===== src/rtl/en2pulse_if.sv =====
// Start/timing request and pulse status bundle between the bit serializer and en2pulse.
// The serializer is the master; en2pulse is the slave.
interface en2pulse_if #(
  parameter int CNT_WIDTH = 8
);
  logic                 start_in;
  logic [CNT_WIDTH-1:0] high_cnt_in;
  logic [CNT_WIDTH-1:0] low_cnt_in;
  logic                 level_out;
  logic                 busy_out;
  logic                 ready_out;
  logic                 done_out;

  modport master (
    output start_in, high_cnt_in, low_cnt_in,
    input  level_out, busy_out, ready_out, done_out
  );

  modport slave (
    input  start_in, high_cnt_in, low_cnt_in,
    output level_out, busy_out, ready_out, done_out
  );
endinterface


===== src/rtl/en2pulse.sv =====
// Turns a one-cycle start into a timed level pulse: HIGH for H cycles, then LOW for L cycles.
// Define EN2PULSE_RETRIG_EN to let a start during an active slot abort it and restart at once.
module en2pulse #(
  parameter int CNT_WIDTH = 8
) (
  input  logic     clk_in,
  input  logic     rst_n_in,
  en2pulse_if.slave bus
);

  typedef enum logic [1:0] {
    IDLE = 2'd0,
    HIGH = 2'd1,
    LOW  = 2'd2
  } state_t;

  localparam logic [CNT_WIDTH-1:0] CNT_ZERO = '0;
  localparam logic [CNT_WIDTH-1:0] CNT_ONE  = CNT_WIDTH'(1);

  state_t               state_q, state_d;
  logic [CNT_WIDTH-1:0] cnt_q, cnt_d;
  logic [CNT_WIDTH-1:0] low_q, low_d;
  logic                 level_q, level_d;
  logic                 busy_q, busy_d;
  logic                 done_q, done_d;
  logic                 pend_q, pend_d;

  logic final_cycle;
  logic ready;
  logic accept;
  logic zero_slot;
  logic aborted;

  // Last active cycle of a slot: a new start here chains on with no idle gap.
  always_comb begin
    final_cycle = ((state_q == HIGH) && (cnt_q == CNT_ZERO) && (low_q == CNT_ZERO)) ||
                  ((state_q == LOW)  && (cnt_q == CNT_ZERO));
`ifdef EN2PULSE_RETRIG_EN
    ready = 1'b1;
`else
    ready = (state_q == IDLE) || final_cycle;
`endif
    accept    = bus.start_in && ready;
    zero_slot = accept && (bus.high_cnt_in == CNT_ZERO) && (bus.low_cnt_in == CNT_ZERO);
    aborted   = accept && (state_q != IDLE) && !final_cycle;
  end

  // NOTE: every variable written in this block gets a default first, so no path leaves it
  // unassigned and no latch is inferred.
  always_comb begin
    state_d = state_q;
    cnt_d   = cnt_q;
    low_d   = low_q;

    unique case (state_q)
      HIGH: begin
        if (cnt_q != CNT_ZERO) begin
          cnt_d = cnt_q - CNT_ONE;
        end else if (low_q != CNT_ZERO) begin
          state_d = LOW;
          cnt_d   = low_q - CNT_ONE;
        end else begin
          state_d = IDLE;
          cnt_d   = CNT_ZERO;
        end
      end
      LOW: begin
        if (cnt_q != CNT_ZERO) begin
          cnt_d = cnt_q - CNT_ONE;
        end else begin
          state_d = IDLE;
        end
      end
      default: begin
        state_d = IDLE;
        cnt_d   = CNT_ZERO;
      end
    endcase

    // A fresh slot overrides whatever the running slot would have done at this edge.
    if (accept) begin
      low_d = bus.low_cnt_in;
      if (bus.high_cnt_in != CNT_ZERO) begin
        state_d = HIGH;
        cnt_d   = bus.high_cnt_in - CNT_ONE;
      end else if (bus.low_cnt_in != CNT_ZERO) begin
        state_d = LOW;
        cnt_d   = bus.low_cnt_in - CNT_ONE;
      end else begin
        state_d = IDLE;
        cnt_d   = CNT_ZERO;
      end
    end

    level_d = (state_d == HIGH);
    busy_d  = (state_d != IDLE);

    // A zero-length slot accepted on the edge where another slot ends would collide with that
    // slot's done; defer it one cycle so every accepted start still gets exactly one done.
    done_d = final_cycle || pend_q || (zero_slot && !final_cycle && !pend_q);
    pend_d = zero_slot && (final_cycle || pend_q);
  end

  // NOTE: sequential state is updated with non-blocking assignments only, so every register
  // samples the pre-edge values regardless of statement order.
  always_ff @(posedge clk_in or negedge rst_n_in) begin
    if (!rst_n_in) begin
      state_q <= IDLE;
      cnt_q   <= CNT_ZERO;
      low_q   <= CNT_ZERO;
      level_q <= 1'b0;
      busy_q  <= 1'b0;
      done_q  <= 1'b0;
      pend_q  <= 1'b0;
    end else begin
      state_q <= state_d;
      cnt_q   <= cnt_d;
      low_q   <= low_d;
      level_q <= level_d;
      busy_q  <= busy_d;
      done_q  <= done_d;
      pend_q  <= pend_d;
    end
  end

  assign bus.level_out = level_q;
  assign bus.busy_out  = busy_q;
  assign bus.ready_out = ready;
  assign bus.done_out  = done_q;

  // Structural invariants of the slot engine.
  a_level_busy : assert property (@(posedge clk_in) disable iff (!rst_n_in) level_q |-> busy_q);
  a_idle_cnt   : assert property (@(posedge clk_in) disable iff (!rst_n_in)
                                  (state_q == IDLE) |-> (cnt_q == CNT_ZERO));
  a_abort_kind : assert property (@(posedge clk_in) disable iff (!rst_n_in)
                                  aborted |-> (state_q inside {HIGH, LOW}));

endmodule


===== src/flat_wrapper.sv =====
// flat-port wrapper written by rule: the top's interface ports become plain ports
module en2pulse_flat 
#(
  parameter int CNT_WIDTH = 8
)
  (clk_in, rst_n_in, bus_start_in, bus_high_cnt_in, bus_low_cnt_in, bus_level_out, bus_busy_out, bus_ready_out, bus_done_out);
  en2pulse_if #(.CNT_WIDTH(CNT_WIDTH)) bus_i ();
  input  logic clk_in;
  input  logic rst_n_in;
  input wire logic [$bits(bus_i.start_in)-1:0] bus_start_in;
  input wire logic [$bits(bus_i.high_cnt_in)-1:0] bus_high_cnt_in;
  input wire logic [$bits(bus_i.low_cnt_in)-1:0] bus_low_cnt_in;
  output wire logic [$bits(bus_i.level_out)-1:0] bus_level_out;
  output wire logic [$bits(bus_i.busy_out)-1:0] bus_busy_out;
  output wire logic [$bits(bus_i.ready_out)-1:0] bus_ready_out;
  output wire logic [$bits(bus_i.done_out)-1:0] bus_done_out;
  assign bus_i.start_in = bus_start_in;
  assign bus_i.high_cnt_in = bus_high_cnt_in;
  assign bus_i.low_cnt_in = bus_low_cnt_in;
  assign bus_level_out = bus_i.level_out;
  assign bus_busy_out = bus_i.busy_out;
  assign bus_ready_out = bus_i.ready_out;
  assign bus_done_out = bus_i.done_out;
  en2pulse #(.CNT_WIDTH(CNT_WIDTH)) u_core (.clk_in(clk_in), .rst_n_in(rst_n_in), .bus(bus_i));
endmodule

===== config.mk =====
export PLATFORM = asap7
export DESIGN_NAME = en2pulse_flat
export DESIGN_NICKNAME = d
export VERILOG_FILES = /design/src/rtl/en2pulse_if.sv /design/src/rtl/en2pulse.sv /design/src/flat_wrapper.sv
export SDC_FILE = /design/constraint.sdc
export NUM_CORES = 1
export LEC_CHECK = 0
export BUFFER_PORTS_ARGS = -buffer_cell BUFx4_ASAP7_75t_R
export CORE_MARGIN = 3
export CORE_UTILIZATION = 50
export CORNER = BC
export CTS_CLUSTER_DIAMETER = 50
export DETAILED_ROUTE_END_ITERATION = 12
export MAX_ROUTING_LAYER = M5
export PLACE_DENSITY_LB_ADDON = 0.05
export SLEW_MARGIN = 10
export SYNTH_ARGS = -nofsm -noshare
export SYNTH_HDL_FRONTEND = slang
export SYNTH_SLANG_ARGS = --single-unit

===== constraint.sdc =====
# times in ps, capacitances in fF
create_clock -name clk_in -period 250 [get_ports clk_in]
set_input_delay 12.5 -clock clk_in [delete_from_list [all_inputs] [get_ports clk_in]]
set_output_delay 12.5 -clock clk_in [all_outputs]
set_load 10 [all_outputs]

==> results.json, run 1 <==
{
  "run_status": "complete, no violations",
  "htreeDepth": 1,
  "fin_ws_ps": 13.6,
  "ys_types": 29,
  "crit_fanout": 6,
  "clock_latency_ps": 35,
  "synth_common_cells": "DFFASRHQNx1 (21), XNOR2x2 (17), AO21x1 (13), NOR2x1 (11)",
  "cts_root_buffer": "BUFx2",
  "hold_start": "bus_low_cnt_in[7]",
  "critPathMaxStageDelay_ps": 58,
  "syn_inst": 165,
  "area_delta_synth_final_pct": 22.6,
  "finalMaxSlewViolations": 0,
  "core_um2": 44.1,
  "crit_top_cell": "AO21x1",
  "path_buf_inv": 1,
  "cts_setup_buffers": 0,
  "critical_path.startpoint_type": "flop",
  "synthMostInstantiatedCell": "DFFASRHQNx1",
  "leakagePower_nw": 15.1,
  "io_pins": 23,
  "fin_nets": 239,
  "dieArea_um2": 165,
  "die_h_um": 12.8,
  "yosys_warnings": 1,
  "synth.area.top_cells": "DFFASRHQNx1 (34%), XNOR2x2 (12%), AO22x1 (5.6%)",
  "syn_area_um2": 23.4,
  "synth_top_area_share_pct": 34.1,
  "timing.rr.start": "u_core.low_q[1]$_DFFE_PN0P_",
  "wl_per_cell_um": 1.82,
  "m4_usage_pct": 2.46,
  "cp-end-kind": "output pin",
  "required_ps": 238,
  "critPathKind": "reg2out",
  "cts-buffers-inserted": 3,
  "grt_pass1_wl_um": 787,
  "worstSetupStartpoint": "u_core.low_q[1]$_DFFE_PN0P_",
  "first_pass_iters": 2,
  "synth_top_area_cell": "DFFASRHQNx1",
  "tritoncts": "done",
  "rsz0062_at_grt": "no",
  "n_antenna_cell": 0,
  "drc": 0,
  "yosys_most_used_dff": "DFFASRHQNx1",
  "relSlewSlack_pct": 78.8,
  "die-width_um": 12.8,
  "start_util_pct": 53.0,
  "final_util_pct": 65.0,
  "gr-usage-m3_pct": 6.95,
  "grt_usage_pct": 4.69,
  "ys_async_sr_fraction_pct": 100,
  "path_clk_slew_ps": 26,
  "finalCritPeriodShare_pct": 94.6,
  "vias": 1728,
  "place_congestion": 0.571,
  "viasPerCell": 6.47,
  "hp-class": "in2reg",
  "ir_worst_vdd_uv": 4610,
  "cts.sinks": 21,
  "max_slew.worst_pin.slew_ps": 67.7,
  "synth_seq_cells": 21,
  "gr-total-overflow": 0,
  "fin_tns_setup_ps": 0,
  "path_cells": "AND4x1 -> AND2x2 -> AO21x1 -> AO21x1 -> BUFx4",
  "grt_max_degree": 22,
  "max_freq_mhz": 4230,
  "port_buffers": 22,
  "cpMaxStageDelayCell": "DFFASRHQNx1",
  "drive_gt1_share_pct": 35.6,
  "top_usage_layer": "M2",
  "finalSetupViolCount": 0,
  "hpwlAfterDp_um": 405,
  "seq_area_um2": 7.96,
  "syn_area_per_cell_um2": 0.142,
  "hold_viol": 0,
  "skew_ps": 3.18,
  "clock_path_buffers": 2,
  "place_ws_ps": 39.7,
  "routed_wl_um": 486,
  "crit_family": "simple AND/OR/NAND/NOR gates",
  "fp-row-count": 24,
  "synth-seq-area-share_pct": 34.1,
  "grt_pass1_vias": 1627,
  "fillers": 260,
  "grtUsagem2_pct": 7.44,
  "ant_nets": 0,
  "cap_violations": 0,
  "drt_iter0_drc": 32,
  "multi_input_area_um2": 14.4,
  "post-route-min-period_ps": 236,
  "powerDensity_nw_per_um2": 28700,
  "worstPathArrival_ps": 224
}
where the power goes:
group | switching, W | internal (W)
logic | 0.000218 | 0.000279
clock network | 0.0000380 | 0.0000215
registers | 0.0000691 | 0.000198
total | 0.000325 | 0.000498
state kept, by name (all words and copies together) (netlist names):
register and count:
u_core.low_q 8, u_core.cnt_q 8, u_core.pend_q 1, u_core.bus.done_out 1, u_core.state_q 1, u_core.bus.level_out 1
u_core.bus.busy_out 1
placed cells by master (no fill, tap or decap), types with 8 or more instances in the layout:
cell and count:
BUFx4 22, DFFASRHQNx1 21, TIEHIx1 21, XNOR2x2 17, BUFx2 15, AO21x1 13, NOR2x1 11, AND3x1 10
AO22x1 10, INVx1 9, OR2x2 8
through the flow:
stage | power [W] | instance area [um2] | hold WS (ps) | std cells
floorplan | 0.000697 | 24.2 | -4.40 | 185
global placement | 0.000756 | 27.6 | 21.7 | 252
detailed placement | 0.000762 | 27.6 | 21.9 | 252
CTS | 0.000823 | 28.7 | 6.50 | 267
global route | 0.000852 | 28.7 | 5.67 | 267
finish | 0.000823 | 28.7 | 5.60 | 267
cell type report:
class                           count  share of cell area [%]
Tap cell                           48                    4.88
Sequential cell                    21                    27.8
Inverter                            9                    1.37
Timing Repair Buffer               36                    11.5
Tie cell                           21                    3.20
Clock buffer                        4                    1.02
Multi-Input combinational cell    128                    50.2
worst paths after layout:
| kind | endpoint | cells past startpoint | slack (ps) |
|---|---|---|---|
| worst max-delay path | bus_ready_out | 5 | 14 |
| min in group asynchronous | u_core.state_q[1]$_DFF_PN0_ | 3 | 10 |
| max in group asynchronous | u_core.cnt_q[2]$_DFFE_PN0P_ | 3 | 223 |
| worst max register to register | u_core.low_q[2]$_DFFE_PN0P_ | 5 | 36 |
| worst min-delay path | u_core.low_q[7]$_DFFE_PN0P_ | 3 | 6 |
| worst min register to register | u_core.low_q[7]$_DFFE_PN0P_ | 2 | 58 |
worst reg2reg max path, stage delays in order, from the launching register on:
cell and delay, ps:
DFFASRHQNx1 58, AND4x1 40, AND2x2 23, AO31x2 34, BUFx3 31, AO21x1 18
cell families after synthesis:
logic type | share of synthesized area [%]
AND/OR/NAND/NOR | 26.5
buffers and inverters | 4.18
AO/OA/AOI/OAI | 23.5
XOR/XNOR | 11.7
flip-flops | 34.1
other | 0.187
routing by layer:
layer  part of all wire, %  wire, um
M3                      47       229
M5                     1.6         8
M6                       0         0
M4                      15        71
M7                       0         0
M2                      36       175
what timing repair did:
action / in CTS / in global routing
hold buffers: 11 / 0
hold endpoints to repair: 31 / 0
gates resized for setup: 0 / 0
Power figures use the tool's default switching activity.
==> inputs of run 2 (changes only) <==
- MAX_ROUTING_LAYER: M5 -> not set
- RECOVER_POWER: not set -> 25
- clock period: 250 -> 260 ps (I/O delays scaled with it)
==> results.json, run 2 (same netlist as run 1, synthesis figures left out) <==
{
  "fin_tns_setup_ps": 0,
  "cts.sinks": 21,
  "n_antenna_cell": 0,
  "route.m3.wl_um": 228,
  "fillers": 251,
  "core_um2": 44.1,
  "skew_ps": 2.90,
  "final_util_pct": 64.8,
  "gr-total-overflow": 0,
  "ir_worst_vdd_uv": 4490,
  "area_delta_synth_final_pct": 22.3,
  "cap_violations": 0,
  "drive_gt1_share_pct": 35.3,
  "max_slew.worst_pin.slew_ps": 73.0,
  "worstSetupStartpoint": "u_core.cnt_q[0]$_DFFE_PN0P_",
  "fin_nets": 238,
  "path_clk_slew_ps": 27,
  "final_cell_mix": "BUFx4 (22), DFFASRHQNx1 (21), TIEHIx1 (21)",
  "ant_nets": 0,
  "clock_path_buffers": 2,
  "port_buffers": 22,
  "max_freq_mhz": 4040,
  "switching_power_w": 0.000314,
  "layout_commonest_cell": "BUFx4",
  "htreeDepth": 1,
  "seqPwrFrac_pct": 32.6,
  "wl_per_cell_um": 1.85,
  "dieArea_um2": 165,
  "drt_iter0_drc": 63,
  "finalSetupViolCount": 0,
  "timing.rr.start": "u_core.cnt_q[0]$_DFFE_PN0P_",
  "hp-class": "in2reg",
  "place_congestion": 0.519,
  "rsz0062_at_grt": "no",
  "tritoncts": "done",
  "topRoutingLayerUsed": "M5",
  "first_pass_iters": 4,
  "die-width_um": 12.8,
  "worstPathArrival_ps": 235,
  "critPathKind": "reg2out",
  "vias": 1745,
  "drc": 0,
  "viasPerCell": 6.56,
  "required_ps": 247,
  "io_pins": 23,
  "pwr-share-comb_pct": 60.0,
  "multi_input_area_um2": 14.4,
  "grt_pass1_vias": 1657,
  "wl_m2_um": 172,
  "reg.largest.list": "u_core.cnt_q: 8 flops, u_core.low_q: 8 flops",
  "cp-end-kind": "output pin",
  "leakagePower_nw": 15.0,
  "critical_path.startpoint_type": "flop",
  "run_status": "complete, no violations",
  "powerDensity_nw_per_um2": 27600,
  "dr_wl_m4_um": 77,
  "hold_start": "bus_low_cnt_in[4]",
  "ctsResizeCount": 0,
  "fin_ws_ps": 12.2,
  "finalMaxSlewViolations": 0,
  "p_sw_share_pct": 39.7,
  "clockPowerShare_pct": 7.4,
  "relSlewSlack_pct": 77.2,
  "start_util_pct": 53.0,
  "hpwlAfterDp_um": 400,
  "place_ws_ps": 38.4,
  "grt_max_degree": 22,
  "intPower_w": 0.000475,
  "clock_latency_ps": 35,
  "routed_wl_um": 493,
  "grt_pass1_wl_um": 791,
  "fp-row-count": 24,
  "grt_usage_pct": 3.71,
  "crit_fanout": 8,
  "cts-buffers-inserted": 3,
  "post-route-min-period_ps": 248,
  "cts_root_buffer": "BUFx2",
  "hold_viol": 0,
  "seq_area_um2": 7.96,
  "die_h_um": 12.8,
  "finalCritPeriodShare_pct": 95.3
}
[run 2: final timing paths]
| kind | endpoint | slack (ps) | cells after the start |
|---|---|---|---|
| max in group asynchronous | u_core.cnt_q[3]$_DFFE_PN0P_ | 231 | 3 |
| max reg2reg | u_core.pend_q$_DFF_PN0_ | 34 | 5 |
| min reg2reg | u_core.low_q[7]$_DFFE_PN0P_ | 60 | 2 |
| max | bus_ready_out | 12 | 5 |
| min in group asynchronous | u_core.cnt_q[4]$_DFFE_PN0P_ | 9 | 3 |
| min | u_core.low_q[4]$_DFFE_PN0P_ | 7 | 3 |
[run 2: worst max-delay path, stage by stage (launching register included)]
cell	delay, ps
DFFASRHQNx1	57
AND4x1	45
AND2x4	23
AND2x2	19
AO21x1	22
BUFx4	31
[run 2: per-layer routing]
layer  vias up  GRT usage, %
M2         949          7.65
M3          94          6.87
M4          12          2.63
M1         690             -
M7           -             0
M5           0          1.01
M6           0             0
[run 2: repair_timing]
item                                   CTS  global route
endpoints found under the hold margin   31             0
setup buffers                            0             0
hold buffers                            11             0
[run 2: cell type report]
| cell class | instances | share of cell area [%] |
|---|---|---|
| tie | 21 | 3.21 |
| sequential | 21 | 27.9 |
| timing repair buffer | 35 | 11.3 |
| clock buffer | 4 | 1.02 |
| inverter | 9 | 1.38 |
| multi-input combinational | 128 | 50.4 |
| tap | 48 | 4.90 |
[run 2: power by group through the flow]
stage	Combinational (W)	Sequential, W	Clock, W
after floorplan	0.000414	0.000256	0
after global placement	0.000464	0.000259	0
after detailed placement	0.000468	0.000261	0
after CTS	0.000474	0.000257	0.0000582
after global routing	0.000491	0.000263	0.0000614
final	0.000473	0.000257	0.0000582
[run 2: stage by stage]
| stage | cells | cell area [um2] | hold slack, ps | total power [W] |
|---|---|---|---|---|
| 2_1_floorplan | 185 | 24.2 | -3.90 | 0.000670 |
| 3_3_place_gp | 251 | 27.5 | 21.8 | 0.000724 |
| 3_5_place_dp | 251 | 27.5 | 21.8 | 0.000729 |
| 4_1_cts | 266 | 28.6 | 6.74 | 0.000789 |
| 5_1_grt | 266 | 28.6 | 6.13 | 0.000815 |
| 6_report | 266 | 28.6 | 6.71 | 0.000789 |
==> inputs of run 3 (changes only) <==
- PLACE_DENSITY: not set -> 0.68
- PLACE_DENSITY_LB_ADDON: 0.05 -> not set
==> results.json, run 3 (same netlist as run 1, synthesis figures left out) <==
{
  "run_status": "complete, no violations",
  "critPathKind": "reg2out",
  "area_delta_synth_final_pct": 22.0,
  "core_um2": 44.1,
  "grt_max_degree": 22,
  "post-route-min-period_ps": 245,
  "place_area_um2": 27.5,
  "clockPowerShare_pct": 7.2,
  "critPathMaxStageDelay_ps": 57,
  "final_area_um2": 28.5,
  "drive_gt1_share_pct": 35.0,
  "die_h_um": 12.8,
  "io_pins": 23,
  "start_util_pct": 53.0,
  "cts_root_buffer": "BUFx2",
  "grt_usage_pct": 3.50,
  "multi_input_area_um2": 14.4,
  "drt_iter0_drc": 80,
  "finalSetupViolCount": 0,
  "seq_area_um2": 7.96,
  "fin_nets": 237,
  "min_path_cells": 2,
  "grt_pass1_wl_um": 769,
  "routed_wl_um": 470,
  "max_freq_mhz": 4080,
  "hp-class": "in2reg",
  "port_buffers": 22,
  "path_clk_slew_ps": 25,
  "cpMaxStageDelayCell": "DFFASRHQNx1",
  "ctsResizeCount": 0,
  "clock_path_buffers": 2,
  "grt_pass1_vias": 1660,
  "gr-total-overflow": 0,
  "final_cell_mix": "BUFx4 (22), DFFASRHQNx1 (21), TIEHIx1 (21)",
  "die-width_um": 12.8,
  "worstPathArrival_ps": 232,
  "required_ps": 247,
  "hpwlAfterDp_um": 395,
  "seqPwrFrac_pct": 32.6,
  "cts-buffers-inserted": 3,
  "cts.sinks": 21,
  "layout_commonest_cell": "BUFx4",
  "cp-end-kind": "output pin",
  "dieArea_um2": 165,
  "reg.largest.list": "u_core.cnt_q: 8 flops, u_core.low_q: 8 flops",
  "r2r_cells": 6,
  "tritoncts": "done",
  "first_pass_iters": 4,
  "rsz0062_at_grt": "no",
  "finalCritPeriodShare_pct": 94.4,
  "fillers": 252,
  "critical_path.startpoint_type": "flop",
  "fin_tns_setup_ps": 0,
  "relSlewSlack_pct": 78.3,
  "cap_violations": 0,
  "switching_power_w": 0.000311,
  "intPower_w": 0.000475,
  "ir_worst_vdd_uv": 4500,
  "finalMaxSlewViolations": 0,
  "max_slew.worst_pin.slew_ps": 69.4,
  "ctsHoldBuffers": 10,
  "n_antenna_cell": 0,
  "leakagePower_nw": 15.0,
  "clock_latency_ps": 34,
  "ant_nets": 0,
  "wl_per_cell_um": 1.77,
  "path_cells": "AND4x1 -> AND2x4 -> AND2x2 -> AO21x1 -> BUFx4",
  "p_sw_share_pct": 39.6,
  "crit_fanout": 8,
  "powerDensity_nw_per_um2": 27600,
  "viasPerCell": 6.45,
  "cts_setup_buffers": 0,
  "vias": 1710,
  "place_congestion": 0.537,
  "htreeDepth": 1,
  "pwr-share-comb_pct": 60.2,
  "drc": 0,
  "skew_ps": 2.61,
  "hold_viol": 0,
  "fp-row-count": 24
}
## run 3: changes by cell type in the layout (fill, tap and decap cells not counted)
cell,previous run,this run
BUFx2,15,14
## run 3: final timing paths
path	to	slack [ps]	startpoint
max reg2reg	u_core.low_q[2]$_DFFE_PN0P_	33	u_core.cnt_q[0]$_DFFE_PN0P_
max	bus_ready_out	15	u_core.cnt_q[0]$_DFFE_PN0P_
min in group asynchronous	u_core.cnt_q[7]$_DFFE_PN0P_	11	rst_n_in
min reg2reg	u_core.low_q[7]$_DFFE_PN0P_	57	u_core.low_q[7]$_DFFE_PN0P_
min	u_core.cnt_q[2]$_DFFE_PN0P_	2	bus_start_in
max in group asynchronous	u_core.cnt_q[5]$_DFFE_PN0P_	232	rst_n_in
## run 3: per-layer routing
metal,track usage (%),up-vias,wire length (um)
M1,-,688,-
M2,7.26,942,175
M3,6.55,75,217
M4,2.13,5,66
M5,1.15,0,11
M6,0,0,0
M7,0,-,0
## run 3: stage by stage
step / hold WS, ps / setup WS [ps] / util, % / power, W / instances
4_1_cts: 0.697 / 15.2 / 64.6 / 0.000786 / 265
6_report: 1.96 / 14.6 / 64.6 / 0.000786 / 265
2_1_floorplan: -3.90 / 51.7 / - / 0.000670 / 185
3_3_place_gp: 22.2 / 42.1 / 62.3 / 0.000725 / 251
5_1_grt: 0.738 / 8.18 / 64.6 / 0.000812 / 265
3_5_place_dp: 22.2 / 37.9 / 62.3 / 0.000727 / 251
## run 3: power groups by stage
stage,Combinational [W],Sequential [W],Clock (W)
after floorplan,0.000414,0.000256,0
after global placement,0.000466,0.000259,0
after detailed placement,0.000466,0.000260,0
after global routing,0.000491,0.000262,0.0000595
final,0.000473,0.000256,0.0000565
after CTS,0.000472,0.000257,0.0000571
## run 3: cell type report
type / instances / area share [%]
tap: 48 / 4.91
sequential: 21 / 27.9
inverter: 9 / 1.38
clock buffer: 4 / 1.02
timing repair buffer: 34 / 11.0
tie: 21 / 3.22
multi-input combinational: 128 / 50.5
## run 3: worst max-delay path: cells and delay by family, from the launching register on
family	cells	cell delay, ps
AND/OR/NAND/NOR	3	87
flip-flops	1	57
buffers and inverters	1	30
AO/OA/AOI/OAI	1	21
